## src/rtl/mld_pkg.sv

```systemverilog
// Shared constants and types for the serial (7,4) cyclic encoder.
package mld_pkg;

  localparam int N     = 7;
  localparam int K     = 4;
  localparam int PAR_W = N - K;
  localparam int CNT_W = 2;

  // {g2,g1,g0} of the monic degree-3 generator: x^3 + x + 1
  localparam logic [PAR_W-1:0] G_LOW_DEFAULT = 3'b011;

  typedef enum logic {MSG, PAR} enc_state_t;

  // Count value at which the current phase ends.
  function automatic logic [CNT_W-1:0] last_cnt(input enc_state_t s);
    return (s == MSG) ? CNT_W'(K - 1) : CNT_W'(PAR_W - 1);
  endfunction

  // Codeword bit index (6..0) of the bit being loaded in phase s at count c.
  function automatic logic [2:0] cw_idx(input enc_state_t s, input logic [CNT_W-1:0] c);
    return (s == MSG) ? 3'(N - 1) - {1'b0, c} : 3'(PAR_W - 1) - {1'b0, c};
  endfunction

endpackage

```

## src/rtl/lfsr_div_3_bit.sv

```systemverilog
// Three-stage division LFSR: load_en divides by x^3+{g2,g1,g0}, shift_en
// shifts the remainder out of r[2] with zero fill.
module lfsr_div_3_bit
  import mld_pkg::*;
#(
  parameter logic [PAR_W-1:0] G_LOW = G_LOW_DEFAULT
) (
  input  logic             clk,
  input  logic             reset,
  input  logic             load_en,
  input  logic             shift_en,
  input  logic             din,
  output logic [PAR_W-1:0] r
);

  logic fb;

  assign fb = din ^ r[2];

  always_ff @(posedge clk or negedge reset) begin
    if (!reset) begin
      r <= '0;
    end else if (load_en) begin
      r <= {r[1] ^ (fb & G_LOW[2]), r[0] ^ (fb & G_LOW[1]), fb & G_LOW[0]};
    end else if (shift_en) begin
      r <= {r[1:0], 1'b0};
    end
  end

endmodule

```

## src/rtl/cyclic_encoder_7_4_serial.sv

```systemverilog
// Serial systematic (7,4) cyclic encoder: 4 message bits in, c6..c0 out.
// CYC_ENC_ERR_INJECT_EN adds inj_mask to flip chosen output bits.
module cyclic_encoder_7_4_serial
  import mld_pkg::*;
#(
  parameter logic [PAR_W-1:0] G_LOW = G_LOW_DEFAULT
) (
  input  logic         clk,
  input  logic         reset,
  input  logic         in_bit,
  input  logic         in_valid,
  output logic         in_ready,
  output logic         out_bit,
  output logic         out_valid,
  input  logic         out_ready,
`ifdef CYC_ENC_ERR_INJECT_EN
  input  logic [N-1:0] inj_mask,
`endif
  output logic         out_last
);

  enc_state_t       state, state_nxt;
  logic [CNT_W-1:0] cnt, cnt_nxt;
  logic             out_bit_nxt, out_valid_nxt, out_last_nxt;
  logic             slot_free, in_xfer, load_en, shift_en, bit_flip;
  logic [PAR_W-1:0] r;

  assign slot_free = !out_valid || out_ready;
  assign in_ready  = (state == MSG) && slot_free;
  assign in_xfer   = in_valid && in_ready;
  assign load_en   = in_xfer;
  assign shift_en  = (state == PAR) && slot_free;

  lfsr_div_3_bit #(.G_LOW(G_LOW)) u_lfsr (
    .clk      (clk),
    .reset    (reset),
    .load_en  (load_en),
    .shift_en (shift_en),
    .din      (in_bit),
    .r        (r)
  );

`ifdef CYC_ENC_ERR_INJECT_EN
  // The first message bit uses the live mask; the rest use the captured copy.
  logic [N-1:0] mask_q;

  always_ff @(posedge clk or negedge reset) begin
    if (!reset) begin
      mask_q <= '0;
    end else if (in_xfer && cnt == '0) begin
      mask_q <= inj_mask;
    end
  end

  always_comb begin
    bit_flip = mask_q[cw_idx(state, cnt)];
    if (state == MSG && cnt == '0) bit_flip = inj_mask[N-1];
  end
`else
  assign bit_flip = 1'b0;
`endif

  always_comb begin
    state_nxt     = state;
    cnt_nxt       = cnt;
    out_bit_nxt   = out_bit;
    out_valid_nxt = out_valid;
    out_last_nxt  = out_last;
    if (slot_free) begin
      out_valid_nxt = 1'b0;
      out_last_nxt  = 1'b0;
    end
    unique case (state)
      MSG: begin
        if (in_xfer) begin
          out_bit_nxt   = in_bit ^ bit_flip;
          out_valid_nxt = 1'b1;
          out_last_nxt  = 1'b0;
          if (cnt == last_cnt(MSG)) begin
            cnt_nxt   = '0;
            state_nxt = PAR;
          end else begin
            cnt_nxt = cnt + 1'b1;
          end
        end
      end
      PAR: begin
        if (slot_free) begin
          out_bit_nxt   = r[2] ^ bit_flip;
          out_valid_nxt = 1'b1;
          if (cnt == last_cnt(PAR)) begin
            out_last_nxt = 1'b1;
            cnt_nxt      = '0;
            state_nxt    = MSG;
          end else begin
            out_last_nxt = 1'b0;
            cnt_nxt      = cnt + 1'b1;
          end
        end
      end
      default: state_nxt = MSG;
    endcase
  end

  always_ff @(posedge clk or negedge reset) begin
    if (!reset) begin
      state     <= MSG;
      cnt       <= '0;
      out_bit   <= 1'b0;
      out_valid <= 1'b0;
      out_last  <= 1'b0;
    end else begin
      state     <= state_nxt;
      cnt       <= cnt_nxt;
      out_bit   <= out_bit_nxt;
      out_valid <= out_valid_nxt;
      out_last  <= out_last_nxt;
    end
  end

endmodule
```

## config.mk

```make
export PLATFORM = ihp-sg13g2
export DESIGN_NAME = cyclic_encoder_7_4_serial
export DESIGN_NICKNAME = d
export VERILOG_FILES = /design/src/rtl/mld_pkg.sv /design/src/rtl/lfsr_div_3_bit.sv /design/src/rtl/cyclic_encoder_7_4_serial.sv
export SDC_FILE = /design/constraint.sdc
export NUM_CORES = 1
export LEC_CHECK = 0
export BUFFER_PORTS_ARGS = -buffer_cell sg13g2_buf_2
export CORE_AREA = 18 18 81 84
export CTS_CLUSTER_SIZE = 5
export DETAILED_ROUTE_END_ITERATION = 8
export DIE_AREA = 0 0 99 102
export PLACE_DENSITY = 0.41
export REMOVE_ABC_BUFFERS = 1
export SYNTH_ARGS = -nofsm -noshare
export SYNTH_HDL_FRONTEND = slang
export SYNTH_HIERARCHICAL = 1
export SYNTH_SLANG_ARGS = --single-unit
```

## constraint.sdc

```tcl
create_clock -name clk -period 1 [get_ports clk]
set_input_delay 0.3 -clock clk [delete_from_list [all_inputs] [get_ports clk]]
set_output_delay 0.3 -clock clk [all_outputs]
set_load 0.005 [all_outputs]
```

Word level (Yosys, flattened, before mapping)
Cells that the tools add are included.
W data, S select, Z words.
Operators by class
  equality and inequality tests: 4
  bitwise operators: 3
  multiplexer cells: 24
  reduce and logical (&&, ||, !) cells: 7
  add/sub/neg operators: 1
Operator list (number)
  $mux W1: 13
  $mux W2: 4
  $pmux W1 S2: 4
  $mux W3: 2
  $eq A2 B2 Y1 const B: 2
  $pmux W2 S2: 1
  $logic_and A1 B1 Y1: 3
  $add A2 B1 Y2 const B: 1
  $ne A2 B1 Y1 const B: 1
  $ne A2 B2 Y1 const B: 1
  $reduce_and A2 Y1: 1
  $reduce_bool A2 Y1: 1
  $xor A1 B1 Y1: 2
  $logic_not A1 Y1: 1
  $logic_or A1 B1 Y1: 1
  $not A1 Y1: 1
Storage, ports and cells
  register bits: 9
  bits of input ports: 5
  output and inout port bits: 4
  logic and storage cells: 45

Longest topological paths before layout
Gate-level depths: netlist (run 1).
  depth after elaboration: 6
  depth in mapped cells: 5

Hierarchy
Netlist (run 1), hierarchy kept.
Modules (own cells, without submodules)
  cyclic_encoder_7_4_serial: times used 1, area an instance 540.5 um2, cells an instance 34, seq. area each 293.9 um2
  lfsr_div_3_bit: times used 1, area an instance 254.0 um2, cells an instance 12, seq. area each 147.0 um2

Least setup slack after synthesis (run 1)
OpenSTA, ideal clock, no wires.
  path type: input to register
  from: in out_ready
  to: reg u_lfsr.r[2]
  cell stages on the path: 4
  arrival: 802 ps
  path buffers: 0
  path slack: 75 ps
  setup time: 123 ps
  required time: 877 ps
  cells stage by stage: nor2b_2 > nor3_1 > nor2_1 > mux2_2
Between the ends
  longest elaborated chain between the ends: 4
  elaborated cells on any way between the ends: 6
Ends and longest elaborated chain
  start, declared: line cyclic_encoder_7_4_serial.sv:15  | input logic out_ready,
  $logic_or A1 B1 Y1 *: line cyclic_encoder_7_4_serial.sv:28  | assign slot_free = !out_valid || out_ready;
  $logic_and A1 B1 Y1 *: line cyclic_encoder_7_4_serial.sv:29  | assign in_ready = (state == MSG) && slot_free;
  $logic_and A1 B1 Y1 *: line cyclic_encoder_7_4_serial.sv:30  | assign in_xfer = in_valid && in_ready;
  via in_xfer: line cyclic_encoder_7_4_serial.sv:25  | logic slot_free, in_xfer, load_en, shift_en, bit_flip;
  $mux W3 / $reduce_bool A2 Y1 (equally long branches)
  end signal, assigned: line lfsr_div_3_bit.sv:24  | r <= {r[1] ^ (fb & G_LOW[2]), r[0] ^ (fb & G_LOW[1]), fb & G_LOW[0]};
  end signal, assigned: line lfsr_div_3_bit.sv:26  | r <= {r[1:0], 1'b0};
  end, declared: line lfsr_div_3_bit.sv:13  | output logic [PAR_W-1:0] r
The timed path passes the listed nets; every way through them passes the cells marked *.
A chain may end at the register's enable or synchronous reset.

Final worst setup path (run 1)
  from: reg out_valid
  to: out in_ready
Between the ends
  longest elaborated chain between the ends: 3
Ends and longest elaborated chain
  start, declared: line cyclic_encoder_7_4_serial.sv:14  | output logic out_valid,
  start signal, assigned: line cyclic_encoder_7_4_serial.sv:116  | out_valid <= out_valid_nxt;
  $logic_not A1 Y1: line cyclic_encoder_7_4_serial.sv:28
  $logic_or A1 B1 Y1: line cyclic_encoder_7_4_serial.sv:28
  $logic_and A1 B1 Y1: line cyclic_encoder_7_4_serial.sv:29
  end, declared: line cyclic_encoder_7_4_serial.sv:12  | output logic in_ready,
Every way passes these cells.

==> impl_metrics.toml, run 1 <==
[setup_path]
crit_path_max_fanout = 3
cp_slowest_cell = "dfrbpq_1"
critical_path_class = "reg2out"
critPathRequiredTime_ns = 0.70
worst_ep_arrival_time_ns = 0.61
end_kind = "primary output"
start_kind = "flip-flop"
cp_slowest_stage_delay_ns = 0.20
timing.critical_path.cells = "nor2b_2 -> nor2_1 -> buf_2"
path_delay_family = "flip-flops"
worst-path-buf-inv = 1

[global_route]
grt_overflow = 0
grt_max_degree = 9
groute.usage.overall_pct = 2.13
grt_antenna_before_repair = 0
grt_pass1_vias = 365
grt_pass1_wl_um = 2200

[routing]
wl_um = 1380
dr.pass1.iters = 4
final_antenna_net_count = 0
avgRoutedWirePerCell_um = 21.5
post_drt_via_cell_ratio = 5.59
drc_errors = 0
drtIter0Drc = 10
via_count = 358

[placement]
hpwl_um = 1050
port_buffers = 8
dpl_worst_slack_ns = 0.0407
gp_congestion = 0.436

[power_and_ir_drop]
p_per_area_mw_per_mm2 = 1340
combPwrFrac_pct = 25.9
leakage_nw = 193
internal_power_mw = 0.946
seq_power_share_pct = 63.1
p_sw_share_pct = 25.6
ir_drop_uv = 3580
p_clk_share_pct = 11.1
switchingPower_mw = 0.326

[clock_tree]
clock_latency_ns = 0.16
cts_made_buffers = 3
path_clk_slew_ns = 0.06
cts_tree = "done"
clk_path_buf_depth = 2
cts.sinks = 9
clock-root-buffer = "buf_2"
ctsHoldBuffers = 0
h-tree-depth = 1

[die]
core_mm2 = 0.00401
initial_utilization_pct = 19.8
dieArea_mm2 = 0.0101
dieHeight_um = 102
num_rows = 17
ios = 9
fp.dieW_um = 99
nWellTaps = 0

[sta]
period_needed_ns = 0.915
hold_viol_final = 0
relSlewSlack_pct = 94.2
drv_slew = 0
finalSetupTns_ns = 0
worstMarginPinSlew_ns = 0.146
setup_viol = 0
drv_fanout = 0
hold_slack_ns = 0.299
skew_ns = 0.00603
fmax_mhz = 1090
setup_ws_ns = 0.0855
grt_setup_unrepaired = "no"
fin_crit_sh_pct = 91.5

[synth]
ys_warn_count = 4
synth_top_cell_area_share_pct = 55.5
ys_types = 17
synthTopCellsByArea = "dfrbpq_1 55%, a22oi_1 6.8%, o21ai_1 5.7%, a21oi_1 4.6%, nor2_1 3.7%"
syn_area_um2 = 795
ys_seq_elements = 9
synth_cells = 46
yosysSeqAreaShare_pct = 55.5
postSynthAreaPerCell_um2 = 17.3
synth_top_area_cell = "dfrbpq_1"

[finish]
layout-drive-gt1-share_pct = 25.0
area_growth_pct = 19.2
nNetsFinal = 70
diodes = 0

[run_status]
status = "finished, final reports clean"

[flow_run]
cap_viol_max_count = 0

[min_path]
hold_path_class = "in2async"
[cell type report]
class	instances	area (µm²)
fillers	291	3060
flip-flops and latches	9	443
multi-input cells	32	327
repair buffers	14	118
clock buffers	3	27.2
inverters	5	27.2
clock inverters	1	5.44
[worst register-to-register path, delay by kind of cell (launching register included)]
kind                   cells  stage delay (ns)
and+or+nand+nor            3             0.27
muxes                      1             0.19
DFF                        1             0.20
buffers and inverters      1             0.12
[layout by cell type, fill, tap and decap left out, drive strengths merged, types with 2 or more instances in the layout]
cell / n
buf: 17
dfrbpq: 9
inv: 6
a22oi: 5
o21ai: 5
nor2: 5
a21oi: 4
nor3: 3
nand2b: 2
mux2: 2
[path summary, 6_finish.rpt]
| path | slack, ns | end | start | depth (start not counted) |
|---|---|---|---|---|
| max in group asynchronous | 0.51 | out_valid$_DFF_PN0_ | reset | 2 |
| hold reg to reg | 0.32 | out_last$_DFF_PN0_ | out_last$_DFF_PN0_ | 2 |
| hold / removal | 0.30 | out_last$_DFF_PN0_ | reset | 1 |
| setup reg to reg | 0.09 | u_lfsr/r[2]$_DFFE_PN0P_ | out_valid$_DFF_PN0_ | 5 |
| min in group clk | 0.32 | out_last$_DFF_PN0_ | out_last$_DFF_PN0_ | 2 |
| setup / recovery | 0.09 | in_ready | out_valid$_DFF_PN0_ | 3 |
[sequential cells by signal, indices dropped and copies added, names as in the netlist]
| register | flops |
|---|---|
| u_lfsr/r | 3 |
| state | 1 |
| out_bit | 1 |
| out_last | 1 |
| out_valid | 1 |
| cnt | 2 |
[synthesized netlist by cell type]
master / instances
nor3_1: 3
a22oi_1: 5
nor2b_2: 1
inv_1: 5
mux2_1: 1
nor2_2: 1
o21ai_1: 5
nand2b_1: 2
xnor2_1: 1
nor2_1: 4
dfrbpq_1: 9
a21oi_1: 4
xor2_1: 1
and2_1: 1
nand3_1: 1
nand2_1: 1
mux2_2: 1
[logic make-up (layout without fill, tap and decap cells)]
kind of cell / Yosys count / after routing / share of synthesized area (%)
AO/OA/AOI/OAI: 14 / 14 / 17.1
XOR/XNOR: 2 / 2 / 3.65
buffers and inverters: 5 / 23 / 3.43
flip-flops: 9 / 9 / 55.5
multiplexers: 2 / 2 / 4.80
AND/OR/NAND/NOR: 14 / 14 / 15.5
[power groups by stage]
stage	Clock [mW]	Sequential, mW	Combinational, mW
after CTS	0.150	0.802	0.336
after detailed placement	0	0.812	0.327
final	0.141	0.802	0.329
after global placement	0	0.809	0.329
after floorplan	0	0.784	0.229
after global routing	0.168	0.822	0.371
[metal layers]
metal | global-route usage, % | vias up | wire [µm]
Metal4 | 0 | 0 | 25
Metal5 | 0 | - | 0
Metal1 | - | 203 | -
Metal2 | 4.70 | 153 | 729
Metal3 | 3.86 | 2 | 621
[stage by stage]
stage / instances / util [%] / cell area (µm²) / power [mW]
after floorplan: 46 / - / 795 / 1.01
after global routing: 64 / 23.6 / 947 / 1.36
after CTS: 64 / 23.6 / 945 / 1.29
after global placement: 59 / 22.6 / 905 / 1.14
final: 64 / 23.6 / 947 / 1.27
after detailed placement: 59 / 22.6 / 905 / 1.14
[timing repair]
item	4_1_cts	5_1_grt
setup buffers	1	0
pin swaps	0	0
gates resized for setup	0	1
hold endpoints to repair	0	0
setup endpoints to repair	1	1
Note: power is estimated with default switching activity, not from simulation.
==> run 2, diff against run 1 <==
CTS_BUF_LIST = sg13g2_buf_16   (was default)
==> impl_metrics.toml, run 2 (synthesized netlist as in run 1, its figures left out) <==
[global_route]
grt_overflow = 0
groute.usage.overall_pct = 2.25
grt_max_degree = 9
grt_antenna_before_repair = 0
grt_pass1_vias = 364
grt_pass1_wl_um = 2240

[setup_path]
cp_slowest_cell = "dfrbpq_1"
r2r_setup_slack_ns = 0.15
critical_path_class = "reg2out"
crit_path_max_fanout = 5
cp_slowest_stage_delay_ns = 0.19
worst-path-buf-inv = 1
worst_ep_arrival_time_ns = 0.63
critPathRequiredTime_ns = 0.70
end_kind = "primary output"
timing.critical_path.cells = "nor2b_2 -> nor2_1 -> buf_2"
path_delay_family = "simple AND/OR/NAND/NOR gates"
start_kind = "flip-flop"

[clock_tree]
clk_path_buf_depth = 2
cts_tree = "done"
clock_latency_ns = 0.12
path_clk_slew_ns = 0.02
h-tree-depth = 1
cts_made_buffers = 3
ctsHoldBuffers = 0
ctsResizeCount = 0
clock-root-buffer = "buf_16"
cts.sinks = 9
postCtsSetupBuffers = 0

[sta]
skew_ns = 0.000749
worstMarginPinSlew_ns = 0.146
grt_setup_unrepaired = "no"
drv_slew = 0
setup_viol = 0
relSlewSlack_pct = 94.2
period_needed_ns = 0.926
hold_viol_final = 0
drv_fanout = 0
finalSetupTns_ns = 0
fin_crit_sh_pct = 92.6
fmax_mhz = 1080

[placement]
gp_congestion = 0.436
hpwl_um = 1050
dp_cells = 59
placed_cell_area_um2 = 905
port_buffers = 8

[routing]
via_count = 354
final_antenna_net_count = 0
dr.pass1.iters = 4
avgRoutedWirePerCell_um = 22.2
wl_um = 1400
post_drt_via_cell_ratio = 5.62
drtIter0Drc = 22
drc_errors = 0

[finish]
largest_register_ffs = 3
area_growth_pct = 31.7
instances_no_fill = 63
top_regs = "u_lfsr/r (3), cnt (2)"
finalInstanceArea_mm2 = 0.00105
final_util_pct = 26.1
layout-drive-gt1-share_pct = 23.8
layout_common_cells = "9 x dfrbpq_1, 9 x buf_2, 6 x inv_1"
nNetsFinal = 69
max_flop_register = "u_lfsr/r"
diodes = 0

[die]
fp.dieW_um = 99
core_mm2 = 0.00401
nWellTaps = 0
num_rows = 17
initial_utilization_pct = 19.8
ios = 9
dieArea_mm2 = 0.0101
dieHeight_um = 102

[power_and_ir_drop]
p_per_area_mw_per_mm2 = 1610
power.total_mw = 1.69
ir_drop_uv = 7250
leakage_nw = 191

[flow_run]
cap_viol_max_count = 0

[run_status]
status = "finished, final reports clean"

[min_path]
hold_path_class = "reg2reg"
==> run 2: changes by cell type in the layout (fill, tap and decap cells not counted) <==
cell and change:
dfrbpq_1 +1, dfrbpq_2 -1, buf_1 -1, buf_16 +3, buf_2 -3
==> run 2: layer usage <==
metal | wire, µm | vias to the layer above | GRT usage (%)
Metal1 | - | 203 | -
Metal2 | 751 | 149 | 5.12
Metal3 | 620 | 2 | 3.98
Metal4 | 26 | 0 | 0
Metal5 | 0 | - | 0
==> run 2: final timing paths <==
| path | from | endpoint | cells past startpoint |
|---|---|---|---|
| max reg2reg | out_valid$_DFF_PN0_ | u_lfsr/r[2]$_DFFE_PN0P_ | 4 |
| min | out_last$_DFF_PN0_ | out_last$_DFF_PN0_ | 2 |
| min reg2reg | out_last$_DFF_PN0_ | out_last$_DFF_PN0_ | 2 |
| max in group asynchronous | reset | out_valid$_DFF_PN0_ | 2 |
| max | out_valid$_DFF_PN0_ | in_ready | 3 |
| min in group asynchronous | reset | out_last$_DFF_PN0_ | 1 |
==> run 2: cell type report <==
cell class	instances	area, µm²
fill	281	2960
sequential	9	441
multi-input combinational	32	327
clock buffer	3	136
timing repair buffer	13	111
inverter	5	27.2
clock inverter	1	5.44
==> run 2: through the flow <==
stage / worst slack, ns / hold slack (ns)
final: 0.0739 / 0.314
after global routing: 0.0105 / 0.332
after CTS: 0.0541 / 0.321
after detailed placement: 0.0407 / 0.314
after global placement: 0.0301 / 0.311
after floorplan: 0.0752 / 0.297
==> run 2: power breakdown <==
group | switching [mW] | internal (mW)
combinational | 0.151 | 0.178
clock | 0.118 | 0.439
sequential | 0.0993 | 0.704
total | 0.369 | 1.32
==> run 2: tightest hold or removal path: cells and delay by family (launching register included) <==
family          cells  cell delay, ns
flops               1            0.17
buf+inv             1            0.03
compound gates      1            0.08
==> run 3, diff against run 2 <==
PLACE_DENSITY = 0.4   (was 0.41)
SYNTH_HIERARCHICAL = default   (was 1)
==> impl_metrics.toml, run 3 <==
[placement]
hpwl_um = 1030
gp_congestion = 0.451
port_buffers = 8
dpl_worst_slack_ns = 0.0962

[finish]
layout_commonest_cell = "dfrbpq_1"
layout-drive-gt1-share_pct = 22.8
area_growth_pct = 31.5
max_flop_register = "u_lfsr.r"
top_regs = "u_lfsr.r (3), cnt (2)"
layout_common_cells = "9 x dfrbpq_1, 8 x buf_2, 6 x nor2_1"
fill_cells = 278
largest_register_ffs = 3
nNetsFinal = 63
diodes = 0

[sta]
grt_setup_unrepaired = "no"
drv_slew = 0
fmax_mhz = 1140
worstMarginPinSlew_ns = 0.165
relSlewSlack_pct = 93.4
setup_viol = 0
finalSetupTns_ns = 0
setup_ws_ns = 0.119
hold_viol_final = 0
skew_ns = 0.000536
fin_crit_sh_pct = 88.1
period_needed_ns = 0.881
drv_fanout = 0

[clock_tree]
cts_made_buffers = 3
h-tree-depth = 1
cts.sinks = 9
ctsHoldBuffers = 0
clock_latency_ns = 0.12
postCtsSetupBuffers = 0
path_clk_slew_ns = 0.02
cts_tree = "done"
ctsResizeCount = 0
clk_path_buf_depth = 2
clock-root-buffer = "buf_16"

[setup_path]
crit_path_max_fanout = 4
timing.critical_path.cells = "buf_2 -> nor2b_2 -> nor2_1 -> buf_2"
timing.rr.start = "state$_DFF_PN0_"
cp_slowest_stage_delay_ns = 0.08
startpoint = "out_ready"
worst-path-buf-inv = 2
start_kind = "primary input"
critPathRequiredTime_ns = 0.70
timing.critical_path.mode_cell = "buf_2"
reg2reg_depth = 3
cp_num_cells = 4
end_kind = "primary output"
worst_ep_arrival_time_ns = 0.58
cp_slowest_cell = "nor2b_2"
path_delay_family = "buffers and inverters"
critical_path_class = "in2out"

[routing]
via_count = 338
post_drt_via_cell_ratio = 5.93
wl_um = 1310
avgRoutedWirePerCell_um = 23.0
final_antenna_net_count = 0
drc_errors = 0
dr.pass1.iters = 4
metal2_length_um = 693
drtIter0Drc = 10
wl_metal4_um = 15
wl_metal3_um = 602

[power_and_ir_drop]
switchingPower_mw = 0.361
p_clk_share_pct = 34.1
leakage_nw = 195
ir_drop_uv = 2550
combPwrFrac_pct = 19.4
internal_power_mw = 1.31
seq_power_share_pct = 46.5
p_sw_share_pct = 21.6
p_per_area_mw_per_mm2 = 1690

[die]
dieArea_mm2 = 0.0101
core_mm2 = 0.00401
fp.dieW_um = 99
nWellTaps = 0
ios = 9
dieHeight_um = 102
num_rows = 17
initial_utilization_pct = 18.7

[synth]
ys_seq_elements = 9
yosysSeqAreaShare_pct = 58.8
ys_types = 17
synthTopCellsByArea = "dfrbpq_1 59%, nor2_1 5.8%, a21oi_1 4.8%, mux2_1 4.8%, xnor2_1 3.9%"
synthTopCellsByCount = "9 x dfrbpq_1, 6 x nor2_1, 4 x a21oi_1, 4 x inv_1, 3 x o21ai_1"
ys_warn_count = 1
postSynthAreaPerCell_um2 = 17.8
yosys_most_used_dff = "dfrbpq_1"
syn_area_um2 = 749
synth_top_area_cell = "dfrbpq_1"
synth_top_cell_area_share_pct = 58.8
synth_cells = 42
synth.most_common_cell = "dfrbpq_1"

[min_path]
min_from = "out_bit$_DFFE_PN0P_"
hold_depth = 2
hold_path_class = "reg2reg"

[global_route]
groute.usage.overall_pct = 2.01
grt_pass1_wl_um = 2100
grt_pass1_vias = 355
grt_max_degree = 8
grt_overflow = 0
grt_antenna_before_repair = 0

[run_status]
status = "finished, final reports clean"

[flow_run]
cap_viol_max_count = 0
-- run 3: metrics by stage --
step | cell area [µm²] | instances | hold slack, ns | utilization [%] | total power [mW]
final | 985 | 57 | 0.302 | 24.6 | 1.67
after floorplan | 749 | 42 | 0.281 | - | 0.982
after global placement | 844 | 53 | 0.291 | 21.0 | 1.11
after global routing | 985 | 57 | 0.323 | 24.6 | 1.75
after detailed placement | 844 | 53 | 0.300 | 21.0 | 1.11
after CTS | 985 | 57 | 0.306 | 24.6 | 1.68
-- run 3: kinds of logic (layout without fill, tap and decap cells) --
| logic type | Yosys count | after routing | share of synthesized area, % |
|---|---|---|---|
| compound gates | 8 | 8 | 9.92 |
| simple gates | 17 | 17 | 19.6 |
| buf+inv | 4 | 19 | 2.91 |
| mux | 2 | 2 | 4.84 |
| xor+xnor | 2 | 2 | 3.87 |
| flops | 9 | 9 | 58.8 |
-- run 3: final timing paths --
path                       slack (ns)                       to
min in group asynchronous        0.43  u_lfsr.r[2]$_DFFE_PN0P_
hold reg to reg                  0.30      out_bit$_DFFE_PN0P_
max in group asynchronous        0.41          state$_DFF_PN0_
setup reg to reg                 0.25  u_lfsr.r[2]$_DFFE_PN0P_
hold / removal                   0.30      out_bit$_DFFE_PN0P_
setup / recovery                 0.12                 in_ready
-- run 3: cell type report --
cell class                 count  area [µm²]  share of cell area, %
clock buffer                   3         136                   13.8
clock inverter                 1        5.44                  0.552
inverter                       4        21.8                   2.21
multi-input combinational     29         287                   29.1
sequential                     9         441                   44.8
timing repair buffer          11        94.3                   9.58
-- run 3: worst min-delay path, stage by stage (launching register included) --
cell and delay [ns]:
dfrbpq_1 0.17, nor2_1 0.06, a21oi_1 0.04
-- run 3: power by group through the flow --
stage / combinational [mW] / sequential, mW / clock (mW)
global placement: 0.330 / 0.782 / 0
finish: 0.323 / 0.776 / 0.569
detailed placement: 0.325 / 0.784 / 0
CTS: 0.330 / 0.780 / 0.574
floorplan: 0.210 / 0.772 / 0
global route: 0.364 / 0.796 / 0.593
-- run 3: routing by layer --
layer	global-route usage, %	up-vias	part of all wire (%)
Metal5	0	-	0
Metal4	0	0	1.1
Metal3	3.05	4	46
Metal1	-	178	-
Metal2	5.22	156	53
